===== config.mk =====
export PLATFORM = asap7
export DESIGN_NAME = w_buffer_loader
export DESIGN_NICKNAME = d
export VERILOG_FILES = /design/src/rtl/w_buf_pkg.sv /design/src/rtl/w_buffer_loader.sv
export SDC_FILE = /design/constraint.sdc
export NUM_CORES = 1
export LEC_CHECK = 0
export ABC_AREA = 1
export BUFFER_PORTS_ARGS = -buffer_cell BUFx2_ASAP7_75t_R
export CAP_MARGIN = 40
export CORE_MARGIN = 3
export CORE_UTILIZATION = 40
export CORNER = BC
export CTS_CLUSTER_SIZE = 8
export DETAILED_ROUTE_END_ITERATION = 12
export PLACE_DENSITY = 0.7
export SETUP_SLACK_MARGIN = 2.0
export SYNTH_ARGS = -nofsm -noshare
export SYNTH_HDL_FRONTEND = slang
export SYNTH_SLANG_ARGS = --single-unit
export TNS_END_PERCENT = 1

===== constraint.sdc =====
# times in ps, capacitances in fF
create_clock -name clk -period 270 [get_ports clk]
set_input_delay 27 -clock clk [delete_from_list [all_inputs] [get_ports clk]]
set_output_delay 27 -clock clk [all_outputs]
set_load 5 [all_outputs]

===== src/rtl/w_buf_pkg.sv =====
// Shared weight-buffer definitions: default geometry and the loader/reader FSM state encoding.
package w_buf_pkg;

    localparam int unsigned DEF_RAM_SIZE  = 256;
    localparam int unsigned DEF_ARRAY_M   = 8;
    localparam int unsigned DEF_WGT_WIDTH = 8;

    typedef enum logic [1:0] {
        IDLE = 2'd0,
        LOAD = 2'd1,
        DONE = 2'd2
    } state_t;

endpackage


===== src/rtl/w_buffer_loader.sv =====
// Streams weight beats into ARRAY_M per-column banks at consecutive (wrapping) addresses.
// Optional WLOAD_LAST_CHECK_EN adds s_last framing checks with a sticky err flag.
module w_buffer_loader
    import w_buf_pkg::*;
#(
    parameter int unsigned RAM_SIZE        = DEF_RAM_SIZE,
    parameter int unsigned ADDR_WIDTH      = $clog2(RAM_SIZE),
    parameter int unsigned ARRAY_M         = DEF_ARRAY_M,
    parameter int unsigned WGT_WIDTH       = DEF_WGT_WIDTH,
    parameter int unsigned WBUF_DATA_WIDTH = ARRAY_M * WGT_WIDTH
) (
    input  logic                       clk,
    input  logic                       reset,
    input  logic                       start,
    input  logic [ADDR_WIDTH-1:0]      base_addr,
    input  logic [ADDR_WIDTH:0]        num_words,
    input  logic [$clog2(ARRAY_M):0]   num_cols,
    input  logic [WBUF_DATA_WIDTH-1:0] s_data,
    input  logic                       s_valid,
    input  logic                       s_last,
    output logic                       s_ready,
    output logic [ARRAY_M-1:0]         wr_en,
    output logic [ADDR_WIDTH-1:0]      wr_addr,
    output logic [WBUF_DATA_WIDTH-1:0] wr_data,
    output logic                       busy,
    output logic                       done,
    output logic                       err
);

    localparam int unsigned CNT_W = ADDR_WIDTH + 1;
    localparam int unsigned COL_W = $clog2(ARRAY_M) + 1;

    state_t                 state;
    state_t                 state_next;
    logic [ADDR_WIDTH-1:0]  ptr_q;
    logic [CNT_W-1:0]       count_q;
    logic [CNT_W-1:0]       words_q;
    logic [ARRAY_M-1:0]     mask_q;
    logic [ARRAY_M-1:0]     mask_c;
    logic                   hs_c;
    logic                   final_c;
    logic                   abort_c;

    assign hs_c    = s_valid && s_ready;
    assign final_c = (count_q == (words_q - CNT_W'(1)));

    // Columns at or above num_cols stay unwritten; oversize num_cols saturates to all columns.
    always_comb begin
        mask_c = '0;
        for (int j = 0; j < ARRAY_M; j++) begin
            mask_c[j] = (num_cols > COL_W'(j));
        end
    end

`ifdef WLOAD_LAST_CHECK_EN
    logic err_set_c;

    assign abort_c   = hs_c && s_last && !final_c;
    assign err_set_c = abort_c || (hs_c && final_c && !s_last);

    always_ff @(posedge clk) begin
        if (reset) begin
            err <= 1'b0;
        end else if (state == IDLE && start) begin
            err <= 1'b0;
        end else if (err_set_c) begin
            err <= 1'b1;
        end
    end
`else
    logic unused_s_last;

    assign unused_s_last = s_last;
    assign abort_c       = 1'b0;
    assign err           = 1'b0;
`endif

    always_ff @(posedge clk) begin
        if (reset) begin
            state <= IDLE;
        end else begin
            state <= state_next;
        end
    end

    always_comb begin
        state_next = state;
        case (state)
            IDLE: begin
                if (start) begin
                    state_next = (num_words == '0) ? DONE : LOAD;
                end
            end
            LOAD: begin
                if (hs_c && (final_c || abort_c)) begin
                    state_next = DONE;
                end
            end
            DONE:    state_next = IDLE;
            default: state_next = IDLE;
        endcase
    end

    // Status flags are registered copies of the next state so they track the FSM cycle-exactly.
    always_ff @(posedge clk) begin
        if (reset) begin
            s_ready <= 1'b0;
            busy    <= 1'b0;
            done    <= 1'b0;
            wr_en   <= '0;
            wr_addr <= '0;
            wr_data <= '0;
            ptr_q   <= '0;
            count_q <= '0;
            words_q <= '0;
            mask_q  <= '0;
        end else begin
            s_ready <= (state_next == LOAD);
            busy    <= (state_next != IDLE);
            done    <= (state_next == DONE);
            wr_en   <= '0;
            if (state == IDLE && start) begin
                ptr_q   <= base_addr;
                words_q <= num_words;
                mask_q  <= mask_c;
                count_q <= '0;
            end else if (hs_c) begin
                wr_en   <= mask_q;
                wr_addr <= ptr_q;
                wr_data <= s_data;
                count_q <= count_q + CNT_W'(1);
                ptr_q   <= (ptr_q == ADDR_WIDTH'(RAM_SIZE - 1)) ? '0 : ptr_q + ADDR_WIDTH'(1);
            end
        end
    end

endmodule


==> results of run 1 <==
## worst min path at each step
stage	start	end	slack [ps]	depth (start not counted)
floorplan	reset	ptr_q[7]	22	1
global placement	mask_q[0]	wr_en[0]	41	2
detailed placement	mask_q[3]	wr_en[3]	41	2
CTS	start	busy	0.8	3
global route	start	busy	0.4	3
finish	start	busy	3	3
## sequential cells by signal, summed over array words and instances (netlist names)
name	cells
wr_data	64
busy	1
ptr_q	8
wr_en	8
count_q	9
mask_q	8
state	2
words_q	9
wr_addr	8
## final cells by class
cell class,count,area share
tie cells,1,0.000403
inverters,134,0.0550
clock buffers,27,0.0483
repair buffers,342,0.236
well taps,100,0.0269
flip-flops and latches,117,0.315
multi-input cells,325,0.316
clock inverters,4,0.00296
## layer usage
| metal | up-vias | wire length (µm) | GRT usage |
|---|---|---|---|
| M7 | - | 0 | 0 |
| M6 | 0 | 0 | 0 |
| M5 | 0 | 163 | 0.0309 |
| M4 | 93 | 325 | 0.0392 |
| M3 | 367 | 810 | 0.104 |
| M2 | 3158 | 777 | 0.137 |
| M1 | 2606 | - | - |
## cells by family (layout without fill, tap and decap cells)
| logic type | Yosys count | count (layout) |
|---|---|---|
| XOR/XNOR | 10 | 10 |
| flip-flops | 117 | 117 |
| AND/OR/NAND/NOR | 105 | 105 |
| buffers and inverters | 167 | 507 |
| other | 1 | 1 |
| AO/OA/AOI/OAI | 210 | 210 |
## stage by stage
step	total power [W]	instances
2_1_floorplan	0.00106	610
4_1_cts	0.00202	1050
6_report	0.00201	1050
5_1_grt	0.00206	1050
3_3_place_gp	0.00116	854
3_5_place_dp	0.00116	854
## report_power, final
group	internal (W)	switching [W]	total, W	leakage (nW)
clock	0.000541	0.000278	0.000819	5.15
sequential	0.000723	0.0000219	0.000745	19.1
combinational	0.000218	0.000229	0.000446	45.3
total	0.00148	0.000528	0.00201	69.5
## Yosys cell counts, types with 4 or more instances
cell / count
AND2x2: 5
AND3x1: 21
AO21x1: 13
AO22x1: 15
AO32x1: 5
AOI21x1: 9
BUFx2: 31
DFFHQNx1: 117
INVx1: 131
NAND2x1: 31
NAND3x1: 9
NOR2x1: 24
OA211x2: 4
OA21x2: 151
OAI21x1: 12
XOR2x2: 5
## tightest hold or removal path, stage by stage
cell	delay (ps)
BUFx2	11
BUFx2	14
OA211x2	22
==> run metrics, run 1 <==
status finished, final reports clean; clk sinks 117; pwr dens 18500 mW/mm²; Finish-stage setup viols 0; mapped cell area 76.8 µm²; worst min-delay path class primary input to flop; Multi-input gate area 34.3 µm²; io pins 174; placed cell area 90.8 µm²; CTS tree done; xor/xnor share of the synthesized area 0.0213; leading cell type in the layout, fill and taps excluded BUFx2; CP Capture Type flop; Slew headroom 0.558; Max Cap Viol 0; first-pass GRT wire length 3.12 mm; fillers 893; crit path to mask_q[4]; post-synthesis simple-gate area fraction 0.136; WP depth 9; pins over their slew limit 0; Post-Place Setup Slack 59.7 ps; RSZ-0062 raised after global routing false; wirelength, routed 2.08 mm; Final Cell Area 108 µm²; sequential cell area 34.1 µm²; htree depth 4; r2r setup slk 43 ps; final setup margin 42.6 ps; FF-to-FF Start state[0]; CP top delay family simple AND/OR/NAND/NOR gates; Die X 19.9 µm; adder-cell share of the synthesized area 0; data arrival time of the critical path 283 ps; startpoint types flop; CP max stage delay 53 ps; largest net degree at the start of global routing 76; final core utilization 0.581; ant diodes 0; most frequent cells in the layout BUFx2, OA21x2, INVx1, DFFHQNx1, NAND2x1; vias in the first global route 5861; detailed placer's ending HPWL 1.49 mm; setup bufs post-CTS 0; critical path fanouts, max 14; Clock Latency Late Sink 61 ps; DR WL/cell 1.98 µm; achievable frequency 4.40 GHz; fin crit period 227 ps; critical path data required time 326 ps; # rows 50; CP Cell Sequence AND3x1, INVx1, OR2x2, AOI21x1, BUFx2, INVx1, AO21x1, BUFx2, AND3x1; worst path buffer plus inverter count 4; sequential fraction of the synthesis area 0.444; syn nets 700; post-synth top area cell DFFHQNx1; crit path from state[0]; worst hold margin 2.66 ps; setup TNS 0 ps; CTS Root Cell BUFx4; Mapped Avg Cell Area 0.126 µm²; cts bufs inserted 17; Netlist cell types 32; Die Ht 19.9 µm; DR iter-0 viols 118; GRT Residual Overflow 0; Crit Path Class flop to flop; Worst R2R End mask_q[4]; area delta synth->final 41.2%; Via Count 6224; via-per-instance ratio 5.93; R2R cell count 9; First-pass DRT Iterations 4; Resized cells post-CTS 0; VDD IR-drop max 0.00523 V; Layout Nets 1028; Post-synth ARST share 0; Mapped Cells 610; share of layout cells above drive strength 1 0.586; slowest CP cell DFFHQNx1; routability cong. 0.528; die area 394 µm²; buffers added on ports 171; antenna viol nets, final 0; core region area 187 µm²; GRT Overall Usage 0.0628; main combinational cell family by area after synthesis compound AO/OA/AOI/OAI gates; #FFs+latches synth 117; main flop type after synthesis DFFHQNx1; static leakage 69.5 nW; Period Utilization, post-route 0.842; Hold Vio Cnt, Final 0; drt drc 0; yosys warns 1; post-route clock skew 3.48 ps; worst slew pin tran 141 ps; Synth top area share 0.444; Initial Utilization 0.411; post-synthesis compound-gate area fraction 0.289; largest buffer count on any clock path 2; ranking of synthesized cells by area DFFHQNx1, OA21x2, INVx1; clk slew on worst S/H paths 10 ps; Hold Buf Count CTS 165
No activity file was read; power rests on OpenSTA's default activity.
==> run 2, diff against run 1 <==
--- a/config.mk
+++ b/config.mk
@@ -13,7 +13,7 @@
 export CORNER = BC
 export CTS_CLUSTER_SIZE = 8
 export DETAILED_ROUTE_END_ITERATION = 12
-export PLACE_DENSITY = 0.7
+export PLACE_DENSITY = 0.72
 export SETUP_SLACK_MARGIN = 2.0
 export SYNTH_ARGS = -nofsm -noshare
 export SYNTH_HDL_FRONTEND = slang
==> constraint.sdc (replaced) <==
# times in ps, capacitances in fF
create_clock -name clk -period 195 [get_ports clk]
set_input_delay 19.5 -clock clk [delete_from_list [all_inputs] [get_ports clk]]
set_output_delay 19.5 -clock clk [all_outputs]
set_load 5 [all_outputs]
==> run metrics, run 2 (synthesized netlist as in run 1, its figures left out) <==
status finished, final reports clean; largest buffer count on any clock path 2 (unchanged); clk slew on worst S/H paths 13 ps (+2 ps); DR iter-0 viols 114 (-3.4%); cts bufs inserted 17 (unchanged); Layout Nets 1142 (+11%); vias in the first global route 6255 (+6.7%); CP Capture Type flop; core region area 187 µm² (unchanged); htree depth 4 (unchanged); pwr dens 25500 mW/mm² (+37%); fin crit period 189 ps (-38.8 ps); first-pass GRT wire length 3.24 mm (+4.0%); data arrival time of the critical path 241 ps (-43 ps); Clock Latency Late Sink 61 ps (about the same); worst hold margin 4.18 ps (+1.52 ps); Resized cells post-CTS 0 (unchanged); via-per-instance ratio 6.02 (+1.5%); io pins 174 (unchanged); setup bufs post-CTS 0 (unchanged); Period Utilization, post-route 0.967 (+0.125); Via Count 7010 (+13%); leading cell type in the layout, fill and taps excluded BUFx2; achievable frequency 5.30 GHz (+21%); Largest regs wr_data x64, count_q x9, words_q x9; Die Ht 19.9 µm (unchanged); Slew headroom 0.734 (+0.176); wirelength, routed 2.33 mm (+12%); GRT Overall Usage 0.0656 (+0.00282); largest net degree at the start of global routing 61 (-20%); Die X 19.9 µm (unchanged); critical path data required time 247 ps (-79 ps); max reg flops 64 (unchanged); antenna viol nets, final 0 (unchanged); clk sinks 117 (unchanged); VDD IR-drop max 0.00759 V (+45%); Hold Buf Count CTS 183 (+11%); buffers added on ports 171 (unchanged); ant diodes 0 (unchanged); # rows 50 (unchanged); worst slew pin tran 85.1 ps (-56.3 ps); die area 394 µm² (unchanged); share of layout cells above drive strength 1 0.632 (+0.0456); static leakage 77.2 nW (+11%); detailed placer's ending HPWL 1.57 mm (+5.1%); CTS Root Cell BUFx4; Max Cap Viol 0 (unchanged); Most flops, register wr_data; routability cong. 0.546 (+3.4%); critical path fanouts, max 60 (+46); worst min-delay path class primary input to flop; Hold Vio Cnt, Final 0 (unchanged); drt drc 0 (unchanged); DR WL/cell 2.00 µm (+1.1%); CTS tree done; area delta synth->final 53.2%; First-pass DRT Iterations 4 (unchanged); setup TNS 0 ps (unchanged); startpoint types flop; Initial Utilization 0.411 (unchanged); Crit Path Class flop to flop; GRT Residual Overflow 0 (unchanged); Finish-stage setup viols 0 (unchanged); pins over their slew limit 0 (unchanged); most frequent cells in the layout BUFx2, OA21x2, INVx1, DFFHQNx1, NAND2x1; post-route clock skew 3.51 ps (+0.0259 ps)
[run 2: final timing paths]
path                     from          end  slack (ps)  depth (start not counted)
setup / recovery     state[0]  wr_data[63]           6                          5
hold / removal    num_cols[2]    mask_q[0]           4                          4
setup reg to reg     state[0]  wr_data[63]           6                          5
hold reg to reg     mask_q[1]     wr_en[1]          42                          2
[run 2: report_power, final]
group / total [W] / internal (W) / switching (W)
clock: 0.00127 / 0.000852 / 0.000421
sequential: 0.00103 / 0.00100 / 0.0000263
combinational: 0.000697 / 0.000352 / 0.000344
[run 2: metrics by stage]
step | utilization | instances | worst slack [ps] | power [W] | instance area [µm²]
2_1_floorplan | - | 610 | 4.85 | 0.00147 | 76.9
3_3_place_gp | 0.497 | 879 | 9.53 | 0.00161 | 92.8
3_5_place_dp | 0.497 | 879 | 7.45 | 0.00162 | 92.8
4_1_cts | 0.603 | 1094 | 8.28 | 0.00296 | 112
5_1_grt | 0.630 | 1165 | -0.267 | 0.00307 | 118
6_report | 0.630 | 1165 | 6.45 | 0.00300 | 118
[run 2: layer usage]
layer / global-route usage / vias to the layer above / routed length (µm)
M7: 0 / - / 0
M4: 0.0454 / 81 / 391
M5: 0.0288 / 0 / 130
M2: 0.138 / 3610 / 816
M6: 0 / 0 / 0
M3: 0.113 / 485 / 988
M1: - / 2834 / -
[run 2: final cells by class]
class                           instances  area [µm²]
Clock buffer                           26        5.77
Multi-Input combinational cell        325        34.4
Sequential cell                       117        34.1
Fill cell                             830        69.0
Timing Repair Buffer                  456        33.9
Clock inverter                          6       0.510
Inverter                              134        5.96
Tap cell                              100        2.92
Tie cell                                1      0.0437
[run 2: critical path: stages (launching register included)]
cell and delay (ps):
DFFHQNx1 52, NOR2x2 21, BUFx6f 27, OA21x2 29
OA21x2 17, BUFx2 13
==> run 3, diff against run 2 <==
--- a/config.mk
+++ b/config.mk
@@ -5,15 +5,14 @@
 export SDC_FILE = /design/constraint.sdc
 export NUM_CORES = 1
 export LEC_CHECK = 0
-export ABC_AREA = 1
 export BUFFER_PORTS_ARGS = -buffer_cell BUFx2_ASAP7_75t_R
 export CAP_MARGIN = 40
 export CORE_MARGIN = 3
-export CORE_UTILIZATION = 40
+export CORE_UTILIZATION = 47
 export CORNER = BC
 export CTS_CLUSTER_SIZE = 8
 export DETAILED_ROUTE_END_ITERATION = 12
-export PLACE_DENSITY = 0.72
+export PLACE_DENSITY = 0.82
 export SETUP_SLACK_MARGIN = 2.0
 export SYNTH_ARGS = -nofsm -noshare
 export SYNTH_HDL_FRONTEND = slang
==> run metrics, run 3 <==
wire length on M3 922 µm (-6.7%); data arrival time of the critical path 249 ps (+8 ps); final setup margin 2.83 ps (-3.62 ps); pwr dens 26100 mW/mm² (+2.4%); Initial Utilization 0.482 (+0.0708); Finish-stage setup viols 0 (unchanged); achievable frequency 5.20 GHz (-1.9%); GRT Residual Overflow 0 (unchanged); largest buffer count on any clock path 2 (unchanged); Hold Vio Cnt, Final 0 (unchanged); #FFs+latches synth 117 (unchanged); M4 wire length 317 µm (-19%); Hold Path Sink words_q[2]; leading cell type in the layout, fill and taps excluded BUFx2; First-pass DRT Iterations 4 (unchanged); Layout Nets 935 (-18%); placed cell area 87.2 µm² (-6.1%); FF-to-FF Start words_q[3]; Via Count 6306 (-10%); Post-synth top cells DFFHQNx1, INVx1, OA211x2, OR3x1, BUFx2; most frequent cells in the layout BUFx2, DFFHQNx1, INVx1, OA211x2, OR3x1; CTS tree done; CTS Root Cell BUFx4; Post-Place Setup Slack -0.407 ps (-7.86 ps); Slew headroom 0.412 (-0.322); Max Cap Viol 0 (unchanged); Die Ht 18.4 µm (-7.2%); drt drc 0 (unchanged); worst hold margin 4.59 ps (+0.418 ps); io pins 174 (unchanged); Worst Hold Depth 4 (unchanged); core region area 150 µm² (-19%); max reg flops 64 (unchanged); via-per-instance ratio 6.65 (+11%); ant diodes 0 (unchanged); clk slew on worst S/H paths 11 ps (-2 ps); DR iter-0 viols 148 (+30%); antenna viol nets, final 0 (unchanged); Synth top area share 0.471 (+0.0265); Largest regs wr_data x64, count_q x9, words_q x9; Post-synth ARST share 0 (unchanged); most frequent cell after synthesis DFFHQNx1; main flop type after synthesis DFFHQNx1; Most flops, register wr_data; Resized cells post-CTS 0 (unchanged); # rows 45 (-10%); Die X 18.4 µm (-7.2%); post-route clock skew 3.69 ps (+0.181 ps); clk sinks 117 (unchanged); pins over their slew limit 0 (unchanged); fin crit period 192 ps (+3.62 ps); critical path fanouts, max 3 (-95%); worst min-delay path class primary input to flop; Mapped Avg Cell Area 0.130 µm² (+3.3%); largest net degree at the start of global routing 67 (+9.8%); syn nets 647 (-7.6%); GRT Overall Usage 0.0729 (+0.00730); status finished, final reports clean; routability cong. 0.552 (+0.99%); Clock Latency Late Sink 61 ps (about the same); detailed placer's ending HPWL 1.51 mm (-4.0%); static leakage 64.4 nW (-17%); yosys warns 1 (unchanged); wire length on M2 704 µm (-14%); startpoint types flop; sequential fraction of the synthesis area 0.471 (+0.0265); htree depth 4 (unchanged); Mapped Cells 557 (-8.7%); Final Total Pwr 0.00262 W (-13%); VDD IR-drop max 0.00775 V (+2.2%); wirelength, routed 2.11 mm (-9.5%); HP Start num_words[2]; Netlist cell types 28 (-13%); vias in the first global route 5950 (-4.9%); Worst R2R End state[0]; Final Cell Area 100 µm² (-15%); Period Utilization, post-route 0.985 (+0.0186); first-pass GRT wire length 3.16 mm (-2.6%); share of layout cells above drive strength 1 0.554 (-0.0783); DR WL/cell 2.22 µm (+11%); r2r setup slk 3 ps (-4 ps); cts bufs inserted 17 (unchanged); R2R cell count 6 (+1); buffers added on ports 171 (unchanged); critical path data required time 252 ps (+5 ps); CP Capture Type flop; fillers 641 (-23%); die area 339 µm² (-14%); mapped cell area 72.5 µm² (-5.6%); post-synth top area cell DFFHQNx1; area delta synth->final 38.5%; RSZ-0062 raised after global routing true; ranking of synthesized cells by area DFFHQNx1, OA211x2, OR3x1; Crit Path Class flop to flop; worst slew pin tran 188 ps (+103 ps)
run 3: report_power, final:
group	leakage, nW	total [W]	switching [W]	internal, W
sequential	19.1	0.00103	0.0000309	0.00100
clock	4.52	0.00103	0.000383	0.000646
combinational	40.8	0.000554	0.000285	0.000269
run 3: how the worst max path moves through the flow:
stage                             to  cells after the start  startpoint  slack (ps)
after global placement      state[0]                      5  words_q[1]           1
after floorplan           count_q[7]                      6  count_q[0]          -6
final                       state[0]                      6  words_q[3]           3
after CTS                   state[0]                      6  words_q[3]           2
after detailed placement    state[0]                      5  words_q[1]        -0.4
after global routing        state[0]                      6  words_q[3]        -0.2
run 3: final cells by class:
| cell class | instances | area, µm² | area share |
|---|---|---|---|
| Sequential cell | 117 | 34.1 | 0.340 |
| Multi-Input combinational cell | 298 | 30.8 | 0.307 |
| Timing Repair Buffer | 312 | 23.3 | 0.233 |
| Clock buffer | 26 | 4.61 | 0.0459 |
| Inverter | 98 | 4.32 | 0.0430 |
| Tap cell | 90 | 2.62 | 0.0262 |
| Clock inverter | 6 | 0.437 | 0.00436 |
| Tie cell | 1 | 0.0437 | 0.000436 |
run 3: timing repair:
action                                 CTS  global route
hold buffers                           108             0
setup buffers                            0             3
pin swaps                                2             8
setup endpoints to repair                1             2
endpoints found under the hold margin   95             0
run 3: logic make-up (layout without fill, tap and decap cells):
logic type      after synthesis  in the layout  synth area share
compound gates              131            131             0.206
xor+xnor                     13             13            0.0288
buf+inv                     141            442             0.103
simple gates                154            154             0.191
flops                       117            117             0.471
other cells                   1              1          0.000604
run 3: stage by stage:
step	TNS [ps]	cells	utilization
2_1_floorplan	-9.29	557	-
3_3_place_gp	0	805	0.580
3_5_place_dp	-0.407	805	0.580
4_1_cts	0	945	0.666
5_1_grt	-0.201	948	0.668
6_report	0	948	0.668
run 3: critical path, cell delays in order, from the launching register on:
cell	delay (ps)
DFFHQNx1	42
BUFx3	16
XNOR2x2	20
XNOR2x2	24
OR4x1	25
OR5x1	36
AO32x1	25
run 3: per-layer routing:
metal,track usage,part of all wire
M7,0,0
M6,0,0
M5,0.0353,0.077
M4,0.0461,0.15
M3,0.135,0.44
M2,0.143,0.33
